The PDK used here is IHP SG13G2 with a modified .lib file: the timing, capacitance and power values were changed, while the .lef, .gds and wire RC files are unchanged. All results below are for the modified .lib, and differ from what the original PDK gives.

[config.mk]
export PLATFORM = ihp-sg13g2
export DESIGN_NAME = glyph_rom_arbiter
export DESIGN_NICKNAME = d
export VERILOG_FILES = /design/src/rtl/glyph_pkg.sv /design/src/rtl/rr_arbiter.sv /design/src/rtl/glyph_rom_arbiter.sv
export SDC_FILE = /design/constraint.sdc
export NUM_CORES = 1
export LEC_CHECK = 0
export BUFFER_PORTS_ARGS = -buffer_cell sg13g2_buf_2
export CAP_MARGIN = 20
export CELL_PAD_IN_SITES_DETAIL_PLACEMENT = 1
export CELL_PAD_IN_SITES_GLOBAL_PLACEMENT = 2
export CORE_UTILIZATION = 30
export DETAILED_ROUTE_END_ITERATION = 7
export LIB_FILES = /design/modified/sg13g2_stdcell_typ_1p20V_25C.lib
export PLACE_DENSITY = 0.82
export SLEW_MARGIN = 20
export SYNTH_ARGS = -nofsm -noshare
export SYNTH_HDL_FRONTEND = slang
export SYNTH_SLANG_ARGS = --single-unit
export TNS_END_PERCENT = 1
[constraint.sdc]
create_clock -name Clk -period 6.22 [get_ports Clk]
set_input_delay 0.933 -clock Clk [delete_from_list [all_inputs] [get_ports Clk]]
set_output_delay 0.933 -clock Clk [all_outputs]
set_load 0.05 [all_outputs]
[src/rtl/glyph_pkg.sv]
`default_nettype none
// +----------------------------------------------------------------------+
// | glyph_pkg : glyph ROM geometry, glyph codes and address helper        |
// | Revision  : 1.0                                                       |
// +----------------------------------------------------------------------+
package glyph_pkg;

  localparam int NUM_GLYPHS   = 13;
  localparam int GLYPH_ROWS   = 22;
  localparam int GLYPH_CODE_W = 4;
  localparam int GLYPH_ROW_W  = 5;
  localparam int GLYPH_ADDR_W = 11;

  localparam logic [GLYPH_CODE_W-1:0] BLANK      = 4'd0;
  localparam logic [GLYPH_CODE_W-1:0] FROG_UP    = 4'd1;
  localparam logic [GLYPH_CODE_W-1:0] FROG_DOWN  = 4'd2;
  localparam logic [GLYPH_CODE_W-1:0] FROG_RIGHT = 4'd3;
  localparam logic [GLYPH_CODE_W-1:0] FROG_LEFT  = 4'd4;
  localparam logic [GLYPH_CODE_W-1:0] CHAR_0     = 4'd5;
  localparam logic [GLYPH_CODE_W-1:0] CHAR_1     = 4'd6;
  localparam logic [GLYPH_CODE_W-1:0] CHAR_2     = 4'd7;
  localparam logic [GLYPH_CODE_W-1:0] CHAR_3     = 4'd8;
  localparam logic [GLYPH_CODE_W-1:0] CHAR_4     = 4'd9;
  localparam logic [GLYPH_CODE_W-1:0] CHAR_5     = 4'd10;
  localparam logic [GLYPH_CODE_W-1:0] CHAR_6     = 4'd11;
  localparam logic [GLYPH_CODE_W-1:0] SOLID      = 4'd12;

  // code*22 + row built from shifts: 22 = 16 + 4 + 2
  function automatic logic [GLYPH_ADDR_W-1:0] glyph_addr(
    input logic [GLYPH_CODE_W-1:0] code,
    input logic [GLYPH_ROW_W-1:0]  row
  );
    logic [GLYPH_ADDR_W-1:0] c;
    c = GLYPH_ADDR_W'(code);
    return (c << 4) + (c << 2) + (c << 1) + GLYPH_ADDR_W'(row);
  endfunction

endpackage
`default_nettype wire

[src/rtl/rr_arbiter.sv]
`default_nettype none
// +----------------------------------------------------------------------+
// | rr_arbiter : round-robin one-hot grant with rotating priority pointer |
// | Revision   : 1.0                                                      |
// +----------------------------------------------------------------------+
module rr_arbiter #(
  parameter int NUM_REQ = 4
) (
  input  logic               Clk,
  input  logic               Reset,
  input  logic [NUM_REQ-1:0] req,
  output logic [NUM_REQ-1:0] gnt
);

  localparam int PTR_W = (NUM_REQ > 1) ? $clog2(NUM_REQ) : 1;

  logic [PTR_W-1:0] rr_ptr_q;
  logic [PTR_W-1:0] rr_ptr_d;
  logic [PTR_W-1:0] cand;
  logic             found;

  // Search starts at the pointer; the winner's successor becomes the new head.
  always_comb begin
    gnt      = '0;
    rr_ptr_d = rr_ptr_q;
    cand     = '0;
    found    = 1'b0;
    if (!Reset) begin
      for (int off = 0; off < NUM_REQ; off++) begin
        cand = PTR_W'((int'(rr_ptr_q) + off) % NUM_REQ);
        if (!found && req[cand]) begin
          found     = 1'b1;
          gnt[cand] = 1'b1;
          rr_ptr_d  = PTR_W'((int'(cand) + 1) % NUM_REQ);
        end
      end
    end
  end

  always_ff @(posedge Clk or posedge Reset) begin
    if (Reset) begin
      rr_ptr_q <= '0;
    end else begin
      rr_ptr_q <= rr_ptr_d;
    end
  end

endmodule
`default_nettype wire

[src/rtl/glyph_rom_arbiter.sv]
`default_nettype none
// +----------------------------------------------------------------------+
// | glyph_rom_arbiter : shares one glyph ROM among renderers, fixed       |
// |                     two-cycle grant-to-response latency               |
// | Revision          : 1.0                                               |
// +----------------------------------------------------------------------+
module glyph_rom_arbiter #(
  parameter int NUM_REQ    = 4,
  parameter int NUM_GLYPHS = 13,
  parameter int GLYPH_ROWS = 22,
  parameter int CODE_W     = 4,
  parameter int ROW_W      = 5,
  parameter int ADDR_W     = 11,
  parameter int DATA_W     = 24
) (
  input  logic                      Clk,
  input  logic                      Reset,
  input  logic [NUM_REQ-1:0]        req,
  input  logic [NUM_REQ*CODE_W-1:0] req_code,
  input  logic [NUM_REQ*ROW_W-1:0]  req_row,
  output logic [NUM_REQ-1:0]        gnt,
  output logic [ADDR_W-1:0]         rom_addr,
  input  logic [DATA_W-1:0]         rom_data,
  output logic [NUM_REQ-1:0]        rsp_valid,
  output logic [DATA_W-1:0]         rsp_data,
  output logic                      rsp_err
);

  import glyph_pkg::*;

  localparam int IDX_W = (NUM_REQ > 1) ? $clog2(NUM_REQ) : 1;

  logic [CODE_W-1:0] sel_code;
  logic [ROW_W-1:0]  sel_row;
  logic [IDX_W-1:0]  sel_idx;
  logic              sel_err;
  logic [ADDR_W-1:0] sel_addr;

  logic              s1_valid_q, s1_valid_d;
  logic [IDX_W-1:0]  s1_idx_q,   s1_idx_d;
  logic              s1_err_q,   s1_err_d;
  logic [ADDR_W-1:0] rom_addr_q, rom_addr_d;

  logic [NUM_REQ-1:0] rsp_valid_q, rsp_valid_d;
  logic [DATA_W-1:0]  rsp_data_q,  rsp_data_d;
  logic               rsp_err_q,   rsp_err_d;

  rr_arbiter #(
    .NUM_REQ (NUM_REQ)
  ) u_rr_arbiter (
    .Clk   (Clk),
    .Reset (Reset),
    .req   (req),
    .gnt   (gnt)
  );

  // gnt is one-hot, so the winner's fields can be picked with a plain scan.
  always_comb begin
    sel_code = '0;
    sel_row  = '0;
    sel_idx  = '0;
    for (int i = 0; i < NUM_REQ; i++) begin
      if (gnt[i]) begin
        sel_code = req_code[i*CODE_W +: CODE_W];
        sel_row  = req_row[i*ROW_W +: ROW_W];
        sel_idx  = IDX_W'(i);
      end
    end
    sel_err  = (int'(sel_code) >= NUM_GLYPHS) || (int'(sel_row) >= GLYPH_ROWS);
    sel_addr = sel_err ? '0
                       : ADDR_W'(glyph_addr(GLYPH_CODE_W'(sel_code), GLYPH_ROW_W'(sel_row)));
  end

  always_comb begin
    s1_valid_d = |gnt;
    s1_idx_d   = s1_idx_q;
    s1_err_d   = s1_err_q;
    rom_addr_d = rom_addr_q;
    if (|gnt) begin
      s1_idx_d   = sel_idx;
      s1_err_d   = sel_err;
      rom_addr_d = sel_addr;
    end
  end

  // Out-of-range accesses still read ROM address 0; their data is forced to zero here.
  always_comb begin
    rsp_valid_d = '0;
    rsp_data_d  = rsp_data_q;
    rsp_err_d   = rsp_err_q;
    if (s1_valid_q) begin
      rsp_valid_d[s1_idx_q] = 1'b1;
      rsp_data_d            = s1_err_q ? '0 : rom_data;
      rsp_err_d             = s1_err_q;
    end
  end

  always_ff @(posedge Clk or posedge Reset) begin
    if (Reset) begin
      s1_valid_q  <= 1'b0;
      s1_idx_q    <= '0;
      s1_err_q    <= 1'b0;
      rom_addr_q  <= '0;
      rsp_valid_q <= '0;
      rsp_data_q  <= '0;
      rsp_err_q   <= 1'b0;
    end else begin
      s1_valid_q  <= s1_valid_d;
      s1_idx_q    <= s1_idx_d;
      s1_err_q    <= s1_err_d;
      rom_addr_q  <= rom_addr_d;
      rsp_valid_q <= rsp_valid_d;
      rsp_data_q  <= rsp_data_d;
      rsp_err_q   <= rsp_err_d;
    end
  end

  assign rom_addr  = rom_addr_q;
  assign rsp_valid = rsp_valid_q;
  assign rsp_data  = rsp_data_q;
  assign rsp_err   = rsp_err_q;

endmodule
`default_nettype wire
[ihp-sg13g2_excerpts/config.mk]
# From ihp-sg13g2/config.mk (excerpt)
# The design's config.mk overrides what is set with ?=.
export DONT_USE_CELLS += \
sg13g2_lgcp_1 \
sg13g2_sighold \
sg13g2_slgcp_1 \
sg13g2_dfrbp_2
export IO_PLACER_V ?= Metal2
export IO_PLACER_H ?= Metal3
export MIN_ROUTING_LAYER    ?= Metal2
export MAX_ROUTING_LAYER    ?= Metal5
[ihp-sg13g2_excerpts/tech.lef]
# From ihp-sg13g2/lef/sg13g2_tech.lef (excerpt)
LAYER Metal2
  TYPE ROUTING ;
  DIRECTION VERTICAL ;
  PITCH 0.48 ;
  WIDTH 0.20 ;
END Metal2
LAYER Metal3
  TYPE ROUTING ;
  DIRECTION HORIZONTAL ;
  PITCH 0.42 ;
  WIDTH 0.20 ;
END Metal3
LAYER Metal4
  TYPE ROUTING ;
  DIRECTION VERTICAL ;
  PITCH 0.48 ;
  WIDTH 0.20 ;
END Metal4
LAYER Metal5
  TYPE ROUTING ;
  DIRECTION HORIZONTAL ;
  PITCH 0.42 ;
  WIDTH 0.20 ;
END Metal5
# From ihp-sg13g2/lef/sg13g2_stdcell.lef (excerpt)
SITE CoreSite
  CLASS CORE ;
  SIZE 0.48 BY 3.78 ;
END CoreSite
[ihp-sg13g2_excerpts/setRC.tcl]
# From ihp-sg13g2/setRC.tcl (excerpt)
# Resistance in kohm and capacitance in pF, per um of wire. Final timing uses extracted values instead.
set_layer_rc -layer Metal2 -resistance 2.53519E-03 -capacitance 1.69121E-04
set_layer_rc -layer Metal3 -resistance 1.54329E-03 -capacitance 1.82832E-04
set_layer_rc -layer Metal4 -resistance 6.31424E-04 -capacitance 1.66454E-04
set_layer_rc -layer Metal5 -resistance 6.84051E-04 -capacitance 8.57431E-05
set_wire_rc -signal -resistance 2.07259E-03 -capacitance 1.73072E-04
set_wire_rc -clock -resistance 2.48603E-03 -capacitance 1.44812E-04
[ihp-sg13g2_excerpts/modified/cells.lib]
/* Modified .lib (not the original IHP SG13G2 values) */
/* Excerpt of the modified library that the flow read. Cells: for some kinds of gate, the type with
   the most total area after synthesis. Some cells of the worst setup path after synthesis are
   included. Delay tables are given for some arcs of that path, cut to the rows and columns near its
   slews and loads. Of an arc's conditions, only those that set its delay on the path are kept. The
   other tables are samples, cut to their first index points. Everything else is left out. */
/* /design/modified/sg13g2_stdcell_typ_1p20V_25C.lib (modified) */
library (sg13g2_stdcell_typ_1p20V_25C) {
  delay_model : table_lookup;
  capacitive_load_unit (1,pf);
  leakage_power_unit : "1pW";
  time_unit : "1ns";
  voltage_unit : "1V";
  input_threshold_pct_fall : 50;
  input_threshold_pct_rise : 50;
  nom_voltage : 1.2;
  output_threshold_pct_fall : 50;
  output_threshold_pct_rise : 50;
  slew_lower_threshold_pct_fall : 20;
  slew_lower_threshold_pct_rise : 20;
  slew_upper_threshold_pct_fall : 80;
  slew_upper_threshold_pct_rise : 80;
  power_lut_template (POWER_7x7ds1) {
    variable_1 : input_transition_time;
    variable_2 : total_output_net_capacitance;
  }
  lu_table_template (TIMING_DELAY_7x7ds1) {
    variable_1 : input_net_transition;
    variable_2 : total_output_net_capacitance;
  }
  power_lut_template (passive_POWER_7x1ds1) {
    variable_1 : input_transition_time;
  }
  cell (sg13g2_a21oi_2) {
    area : 14.5152;
    pin (Y) {
      direction : "output";
      function : "!((A1*A2)+B1)";
      timing () {
        related_pin : "B1";
        timing_sense : negative_unate;
        timing_type : combinational;
        when : "(A1 * !A2)";
        cell_rise (TIMING_DELAY_7x7ds1) {
          index_1 ("0.174, 0.3294, 0.6408");
          index_2 ("0.0468, 0.078, 0.1296");
          values ( \
            "0.391673, 0.53767, 0.775462", \
            "0.486362, 0.645979, 0.890438", \
            "0.631197, 0.826755, 1.10381" \
          );
        }
      }
    }
    pin (A1) {
      direction : "input";
      capacitance : 0.00575491;
    }
    pin (A2) {
      direction : "input";
      capacitance : 0.00601948;
    }
    pin (B1) {
      direction : "input";
      capacitance : 0.00558371;
    }
  }
  cell (sg13g2_a22oi_1) {
    area : 10.8486;
    cell_leakage_power : 156.917;
    pin (Y) {
      direction : "output";
      function : "!((A1*A2)+(B1*B2))";
      internal_power () {
        related_pin : "B2";
        rise_power (POWER_7x7ds1) {
          index_1 ("0.0186, 0.0966");
          index_2 ("0.001, 0.0234, 0.039");
          values ( \
            "0.00281697, 0.00308297, 0.00307013", \
            "0.0025287, 0.00283682, 0.00290259" \
          );
        }
      }
    }
    pin (A1) {
      direction : "input";
      capacitance : 0.00307257;
    }
    pin (A2) {
      direction : "input";
      capacitance : 0.00306473;
    }
    pin (B1) {
      direction : "input";
      capacitance : 0.00300749;
    }
    pin (B2) {
      direction : "input";
      capacitance : 0.00298524;
    }
  }
  cell (sg13g2_and2_1) {
    area : 9.072;
    cell_leakage_power : 125.225;
    pin (X) {
      direction : "output";
      function : "(A*B)";
      timing () {
        related_pin : "A";
        timing_sense : positive_unate;
        timing_type : combinational;
        cell_rise (TIMING_DELAY_7x7ds1) {
          index_1 ("0.0186, 0.0966, 0.174");
          index_2 ("0.001, 0.0234");
          values ( \
            "0.0749162, 0.152643", \
            "0.111291, 0.190117", \
            "0.13516, 0.21492" \
          );
        }
      }
    }
    pin (A) {
      direction : "input";
      capacitance : 0.00272054;
    }
    pin (B) {
      direction : "input";
      capacitance : 0.00271365;
    }
  }
  cell (sg13g2_buf_1) {
    area : 7.2576;
    cell_leakage_power : 111.42;
    pin (X) {
      direction : "output";
      function : "A";
    }
    pin (A) {
      direction : "input";
      capacitance : 0.00271607;
    }
  }
  cell (sg13g2_buf_2) {
    area : 9.072;
    pin (X) {
      direction : "output";
      function : "A";
      timing () {
        related_pin : "A";
        timing_sense : positive_unate;
        timing_type : combinational;
        cell_fall (TIMING_DELAY_7x7ds1) {
          index_1 ("0.0186, 0.0966");
          index_2 ("0.001, 0.0468, 0.078");
          values ( \
            "0.0616582, 0.123794, 0.159283", \
            "0.098302, 0.16175, 0.197326" \
          );
        }
      }
    }
    pin (A) {
      direction : "input";
      capacitance : 0.00314311;
    }
  }
  cell (sg13g2_dfrbpq_1) {
    area : 48.9888;
    cell_leakage_power : 745.353;
    pin (Q) {
      direction : "output";
      function : "IQ";
      timing () {
        related_pin : "CLK";
        timing_sense : non_unate;
        timing_type : rising_edge;
        cell_rise (TIMING_DELAY_7x7ds1) {
          index_1 ("0.0186, 0.0966");
          index_2 ("0.001, 0.0234, 0.039");
          values ( \
            "0.193827, 0.274729, 0.328441", \
            "0.240415, 0.32203, 0.375886" \
          );
        }
      }
    }
    pin (CLK) {
      direction : "input";
      capacitance : 0.00249271;
      internal_power () {
        rise_power (passive_POWER_7x1ds1) {
          index_1 ("0.0186, 0.0966");
          values ( \
            "0.0058548, 0.00565007" \
          );
        }
      }
    }
    pin (D) {
      direction : "input";
      capacitance : 0.00127766;
    }
    pin (RESET_B) {
      direction : "input";
      capacitance : 0.00457799;
    }
    ff (IQ,IQN) {
      clear : "RESET_B'";
      clocked_on : "CLK";
      next_state : "D";
    }
  }
  cell (sg13g2_inv_1) {
    area : 5.4432;
    cell_leakage_power : 65.5233;
    pin (Y) {
      direction : "output";
      function : "!(A)";
      timing () {
        related_pin : "A";
        timing_sense : negative_unate;
        timing_type : combinational;
        cell_rise (TIMING_DELAY_7x7ds1) {
          index_1 ("0.0186, 0.0966");
          index_2 ("0.108, 0.18, 0.3");
          values ( \
            "0.287015, 0.466356, 0.764543", \
            "0.327103, 0.507193, 0.80479" \
          );
        }
      }
    }
    pin (A) {
      direction : "input";
      capacitance : 0.00309685;
    }
  }
  cell (sg13g2_mux2_1) {
    area : 18.144;
    cell_leakage_power : 293.143;
    pin (X) {
      direction : "output";
      function : "(!S*A0)+(S*A1)";
      timing () {
        related_pin : "A0";
        timing_sense : positive_unate;
        timing_type : combinational;
        cell_rise (TIMING_DELAY_7x7ds1) {
          index_1 ("0.0186, 0.0966, 0.174");
          index_2 ("0.001, 0.0234");
          values ( \
            "0.0754296, 0.142855", \
            "0.109336, 0.177079", \
            "0.13241, 0.201005" \
          );
        }
      }
    }
    pin (A0) {
      direction : "input";
      capacitance : 0.00264152;
    }
    pin (A1) {
      direction : "input";
      capacitance : 0.00274038;
    }
    pin (S) {
      direction : "input";
      capacitance : 0.00479779;
    }
  }
  cell (sg13g2_nand2_1) {
    area : 7.2576;
    cell_leakage_power : 69.0588;
    pin (Y) {
      direction : "output";
      function : "!(A*B)";
    }
    pin (A) {
      direction : "input";
      capacitance : 0.00253962;
    }
    pin (B) {
      direction : "input";
      capacitance : 0.00262075;
    }
  }
  cell (sg13g2_nand2_2) {
    area : 10.8864;
    pin (Y) {
      direction : "output";
      function : "!(A*B)";
      timing () {
        related_pin : "A";
        timing_sense : negative_unate;
        timing_type : combinational;
        cell_rise (TIMING_DELAY_7x7ds1) {
          index_1 ("0.174, 0.3294, 0.6408");
          index_2 ("0.001, 0.0468");
          values ( \
            "0.0771573, 0.26237", \
            "0.094436, 0.346712", \
            "0.112769, 0.468418" \
          );
        }
      }
    }
    pin (A) {
      direction : "input";
      capacitance : 0.00492063;
    }
    pin (B) {
      direction : "input";
      capacitance : 0.00502755;
    }
  }
  cell (sg13g2_nor2_1) {
    area : 7.2576;
    cell_leakage_power : 126.044;
    pin (Y) {
      direction : "output";
      function : "!(A+B)";
      timing () {
        related_pin : "A";
        timing_sense : negative_unate;
        timing_type : combinational;
        cell_rise (TIMING_DELAY_7x7ds1) {
          index_1 ("0.0186, 0.0966");
          index_2 ("0.001, 0.0234");
          values ( \
            "0.0515959, 0.212688", \
            "0.080701, 0.250969" \
          );
        }
      }
    }
    pin (A) {
      direction : "input";
      capacitance : 0.00297987;
    }
    pin (B) {
      direction : "input";
      capacitance : 0.00286068;
    }
  }
  cell (sg13g2_o21ai_1) {
    area : 9.072;
    cell_leakage_power : 141.837;
    pin (Y) {
      direction : "output";
      function : "!((A1+A2)*B1)";
      timing () {
        related_pin : "B1";
        timing_sense : negative_unate;
        timing_type : combinational;
        when : "(!A1 * A2)";
        cell_fall (TIMING_DELAY_7x7ds1) {
          index_1 ("0.3294, 0.6408");
          index_2 ("0.001, 0.0234");
          values ( \
            "0.100187, 0.328425", \
            "0.124047, 0.426767" \
          );
        }
      }
      internal_power () {
        related_pin : "B1";
        rise_power (POWER_7x7ds1) {
          index_1 ("0.0186, 0.0966");
          index_2 ("0.001, 0.0234");
          values ( \
            "0.000897593, 0.00116979", \
            "0.000816306, 0.00104469" \
          );
        }
      }
    }
    pin (A1) {
      direction : "input";
      capacitance : 0.00289953;
    }
    pin (A2) {
      direction : "input";
      capacitance : 0.00287292;
    }
    pin (B1) {
      direction : "input";
      capacitance : 0.00276028;
    }
  }
  cell (sg13g2_or2_1) {
    area : 9.072;
    cell_leakage_power : 140.172;
    pin (X) {
      direction : "output";
      function : "(A+B)";
      timing () {
        related_pin : "A";
        timing_sense : positive_unate;
        timing_type : combinational;
        cell_rise (TIMING_DELAY_7x7ds1) {
          index_1 ("0.0186, 0.0966, 0.174");
          index_2 ("0.001, 0.0234");
          values ( \
            "0.0930051, 0.201863", \
            "0.154325, 0.264046", \
            "0.19387, 0.305026" \
          );
        }
      }
    }
    pin (A) {
      direction : "input";
      capacitance : 0.00249344;
    }
    pin (B) {
      direction : "input";
      capacitance : 0.00232009;
    }
  }
  cell (sg13g2_tielo) {
    area : 7.2576;
    cell_leakage_power : 93.7138;
    pin (L_LO) {
      direction : "output";
      function : "0";
    }
  }
  cell (sg13g2_xnor2_1) {
    area : 14.5152;
    cell_leakage_power : 288.255;
    pin (Y) {
      direction : "output";
      function : "!(A^B)";
      timing () {
        related_pin : "A";
        timing_sense : non_unate;
        timing_type : combinational;
        cell_rise (TIMING_DELAY_7x7ds1) {
          index_1 ("0.0966, 0.174, 0.3294");
          index_2 ("0.001, 0.0234");
          values ( \
            "0.107339, 0.286344", \
            "0.129752, 0.322741", \
            "0.159663, 0.387121" \
          );
        }
      }
    }
    pin (A) {
      direction : "input";
      capacitance : 0.00539692;
    }
    pin (B) {
      direction : "input";
      capacitance : 0.00488478;
    }
  }
}
The following results are with the modified .lib, not the original.
Use of the excerpt's cells after synthesis
{"cell_type": "dfrbpq_1", "n": 44, "total_area_um2": 2155.5}
{"cell_type": "a22oi_1", "n": 36, "total_area_um2": 390.5}
{"cell_type": "o21ai_1", "n": 32, "total_area_um2": 290.3}
{"cell_type": "nand2_1", "n": 27, "total_area_um2": 196.0}
{"cell_type": "inv_1", "n": 34, "total_area_um2": 185.1}
{"cell_type": "xnor2_1", "n": 10, "total_area_um2": 145.2}
{"cell_type": "nor2_1", "n": 15, "total_area_um2": 108.9}
{"cell_type": "buf_1", "n": 12, "total_area_um2": 87.1}
{"cell_type": "mux2_1", "n": 4, "total_area_um2": 72.6}
{"cell_type": "and2_1", "n": 5, "total_area_um2": 45.4}
{"cell_type": "buf_2", "n": 4, "total_area_um2": 36.3}
{"cell_type": "or2_1", "n": 4, "total_area_um2": 36.3}
{"cell_type": "a21oi_2", "n": 2, "total_area_um2": 29.0}
{"cell_type": "nand2_2", "n": 1, "total_area_um2": 10.9}
{"cell_type": "tielo", "n": 1, "total_area_um2": 7.3}
{"cell_type": "other types (20)", "n": 68, "total_area_um2": 767.5}
{"cell_type": "total", "n": 299, "total_area_um2": 4563.7}

Cell delays on the worst setup path before layout
OpenSTA, ideal clock, no wires.
{"block": "synth_path_start", "kind": "input to register", "input_arrival_ns": 0.9330}
{"cell_type": "buf_2", "arc": "A -> X", "edge_in_out": "fall -> fall", "input_slew_ns": 0.0000, "fanout": 10, "output_load_pF": 0.0284, "arc_delay_ns": 0.0899, "out_arrival_ns": 1.0229}
{"cell_type": "inv_1", "arc": "A -> Y", "edge_in_out": "fall -> rise", "input_slew_ns": 0.0555, "fanout": 51, "output_load_pF": 0.2207, "arc_delay_ns": 0.5868, "out_arrival_ns": 1.6097}
{"cell_type": "nand2_1", "arc": "B -> Y", "edge_in_out": "rise -> fall", "input_slew_ns": 0.8042, "fanout": 1, "output_load_pF": 0.0054, "arc_delay_ns": 0.2768, "out_arrival_ns": 1.8865}
{"cell_type": "a21oi_2", "arc": "B1 -> Y", "edge_in_out": "fall -> rise", "input_slew_ns": 0.2132, "fanout": 10, "output_load_pF": 0.0767, "arc_delay_ns": 0.5589, "out_arrival_ns": 2.4454}
{"cell_type": "a22oi_1", "arc": "B1 -> Y", "edge_in_out": "rise -> fall", "input_slew_ns": 0.5555, "fanout": 2, "output_load_pF": 0.0078, "arc_delay_ns": 0.2852, "out_arrival_ns": 2.7306}
{"cell_type": "nand2_2", "arc": "A -> Y", "edge_in_out": "fall -> rise", "input_slew_ns": 0.2292, "fanout": 9, "output_load_pF": 0.0266, "arc_delay_ns": 0.2003, "out_arrival_ns": 2.9309}
{"cell_type": "xnor2_1", "arc": "A -> Y", "edge_in_out": "rise -> rise", "input_slew_ns": 0.1627, "fanout": 4, "output_load_pF": 0.0138, "arc_delay_ns": 0.2353, "out_arrival_ns": 3.1662}
{"cell_type": "o21ai_1", "arc": "A2 -> Y", "edge_in_out": "rise -> fall", "input_slew_ns": 0.2056, "fanout": 1, "output_load_pF": 0.0029, "arc_delay_ns": 0.1169, "out_arrival_ns": 3.2832}
{"cell_type": "a221oi_1", "arc": "B1 -> Y", "edge_in_out": "fall -> rise", "input_slew_ns": 0.0673, "fanout": 5, "output_load_pF": 0.0164, "arc_delay_ns": 0.3999, "out_arrival_ns": 3.6830}
{"cell_type": "o21ai_1", "arc": "B1 -> Y", "edge_in_out": "rise -> fall", "input_slew_ns": 0.4388, "fanout": 5, "output_load_pF": 0.0146, "arc_delay_ns": 0.2629, "out_arrival_ns": 3.9459}
{"cell_type": "nand2b_2", "arc": "B -> Y", "edge_in_out": "fall -> rise", "input_slew_ns": 0.2168, "fanout": 1, "output_load_pF": 0.0030, "arc_delay_ns": 0.0906, "out_arrival_ns": 4.0365}
{"cell_type": "a221oi_1", "arc": "B2 -> Y", "edge_in_out": "rise -> fall", "input_slew_ns": 0.0794, "fanout": 1, "output_load_pF": 0.0025, "arc_delay_ns": 0.1276, "out_arrival_ns": 4.1641}
{"cell_type": "a21o_1", "arc": "B1 -> X", "edge_in_out": "fall -> fall", "input_slew_ns": 0.1692, "fanout": 1, "output_load_pF": 0.0013, "arc_delay_ns": 0.2314, "out_arrival_ns": 4.3955}
{"block": "synth_path_end", "arrival_ns": 4.3955, "required_time_ns": 6.0645, "slack_ns": 1.6690}

The following results are with the modified .lib, not the original.
==> results.cfg <==
[route]
vias_per_cell = 5.86
drt_iter0_drc = 90
postRouteAntennaNets = 0
drc = 0
wl_per_cell_um = 27.9
first_pass_iters = 4
via_count = 2504
wirelength_um = 11900

[worst_setup_path]
worstSetupStartpointType = primary input
end_kind = register
cp_max_fo = 8
cp.arrival_ps = 4260
crit_required_ps = 6300
worstSetupPathType = primary input to register

[synth]
yosys-top-cells-area = dfrbpq_1 47%, a22oi_1 8.6%, o21ai_1 6.4%
netlist_instances = 299
yosysSeqAreaShare_pct = 47.2
ys_ff_latch = 44
netlist_area_um2 = 4570
yosysUniqueCellTypes = 35
synth_top_area_cell = dfrbpq_1
avgSynthCellArea_um2 = 15.3
post-synth-top-count-cell = dfrbpq_1
synth_top_area_share_pct = 47.2
synth_warnings = 1
ys.flop_type = dfrbpq_1
yosys-top-cells-count = 44 x dfrbpq_1, 36 x a22oi_1, 34 x inv_1

[timing]
max_freq_mhz = 239
fin_worst_skew_ps = 3.31
setup_slack_ps = 2040
drv_fanout = 0
final-max-slew-violation-count = 0
relSlewSlack_pct = 72.1
post-route-min-period_ps = 4180
hold_viol = 0
rsz0062_at_grt = false
setup_viol = 0
setup_tns_ps = 0
min_period_over_period_pct = 67.1
tightest_slew_ps = 699

[global_routing]
grt_max_degree = 9
grt_overflow_total = 0
grt_pass1_wl_um = 18200
grt_usage_pct = 6.43
antenna_found_initial = 0
grt_pass1_vias = 2784

[place]
gp_congestion = 0.620
dp_hpwl_um = 10000
placed_area_um2 = 5560
port_buffers = 107
dp.cells = 414
place_ws_ps = 1880

[final_layout]
synthToLayoutAreaGrowth_pct = 25.4
fillers = 1099
final_nets = 491
drive_above_1_share_pct = 29.3
final_area_um2 = 5720
antenna_cells = 0
fin_cells = 427

[clock_network]
cts.clk_slew.worst_paths_ps = 40
post_cts.repair.setup_buffers = 0
clock_latency_ps = 230
cts_max_level = 3
cts_buffers = 9
holdBufCountCts = 0
cts_root_buf = buf_4
cts_buffer_depth = 2
clock_sinks = 44
cts_resized = 0
cts_tree = done

[die]
row_count = 32
ioPinCount = 110
die_h_um = 158
coreArea_um2 = 14900
die_w_um = 158
start_util_pct = 30.7
dieArea_um2 = 25100
taps = 0

[power]
swShare_pct = 45.3
max-vdd-ir-drop_uv = 1720
power.switching_mw = 0.330
p_int_mw = 0.398
leakage_nw = 871
pwr-share-comb_pct = 48.3
seq_power_share_pct = 37.1
total_power_mw = 0.728
clock_power_share_pct = 14.6
power.density_nw_per_um2 = 127

[flow_run]
maxCapViolCount = 0

[run_status]
outcome = complete, no violations

[hold_path]
hold_path.class = register to register
flip-flops by register name, indices dropped and copies added, names as in the netlist:
name,cells
rom_addr,9
rsp_data,24
rsp_err,1
rsp_valid,4
s1_err_q,1
s1_idx_q,2
s1_valid_q,1
u_rr_arbiter.rr_ptr_q,2
through the flow:
stage | hold slack (ps) | utilization, %
after floorplan | 308 | -
after global placement | 320 | 37.4
after detailed placement | 328 | 37.4
after CTS | 344 | 38.5
after global routing | 362 | 38.5
final | 338 | 38.5
area by class of cell:
cell class	count	area (µm²)	area share [%]
clock buffer	13	160	2.79
timing repair buffer	132	1150	20.1
multi-input combinational	201	2050	35.8
sequential	44	2160	37.7
tie	2	14.5	0.254
inverter	35	192	3.36
layer usage:
layer   GRT usage (%)  vias up  routed length [µm]
Metal3           11.5       23                6280
Metal4              0        0                  85
Metal1              -     1333                   -
Metal2           14.5     1148                5540
Metal5              0        -                   0
layout by cell type (no fill, tap or decap):
master	Yosys	final
a21o_1	5	5
a21oi_1	9	9
a21oi_2	2	2
a221oi_1	8	8
a22oi_1	36	36
and2_1	5	5
and3_1	3	3
and4_1	2	2
buf_1	12	29
buf_2	4	107
buf_4	1	9
dfrbpq_1	44	44
inv_1	34	34
inv_2	1	1
mux2_1	4	4
nand2_1	27	27
nand2_2	1	1
nand2b_1	2	2
nand2b_2	2	2
nand3_1	12	12
nand3b_1	1	1
nand4_1	2	2
nor2_1	15	15
nor2b_1	4	4
nor2b_2	1	1
nor3_1	6	6
nor4_1	2	2
o21ai_1	32	32
or2_1	4	4
or2_2	2	2
or3_1	1	1
tielo	1	2
xnor2_1	10	10
xor2_1	3	3
power by group through the flow:
stage | clock network (mW) | registers, mW | logic [mW]
floorplan | 0 | 0.348 | 0.177
finish | 0.106 | 0.270 | 0.352
global placement | 0 | 0.271 | 0.351
detailed placement | 0 | 0.273 | 0.354
global route | 0.121 | 0.276 | 0.389
CTS | 0.110 | 0.271 | 0.355
worst max-delay path, cell delays in order:
cell and delay, ps:
buf_2 100, a21o_1 190, a221oi_1 320, buf_1 240, and2_1 150, a221oi_1 70
o21ai_1 500, a21oi_1 260, a21oi_1 220, a221oi_1 350, o21ai_1 310, nand2b_2 140
a221oi_1 270, a21o_1 190
path summary, 6_finish.rpt:
check | start | to | slack (ps) | depth (start not counted)
max | req[0] | rom_addr[8] | 2040 | 14
min | s1_idx_q[1] | rsp_valid[0] | 340 | 1
max reg2reg | u_rr_arbiter.rr_ptr_q[0] | rom_addr[8] | 2350 | 14
min reg2reg | s1_idx_q[1] | rsp_valid[0] | 340 | 1
max in group asynchronous | Reset | rsp_data[13] | 4060 | 7
min in group asynchronous | Reset | u_rr_arbiter.rr_ptr_q[0] | 1170 | 3
cells by family after synthesis:
kind of cell,count (synthesis),share of synthesized area [%]
AO/OA/AOI/OAI,92,21.3
buffers and inverters,53,7.75
AND/OR/NAND/NOR,92,17.9
other,1,0.159
flip-flops,44,47.2
multiplexers,4,1.59
XOR/XNOR,13,4.13
Note: power is estimated with default switching activity, not from simulation.
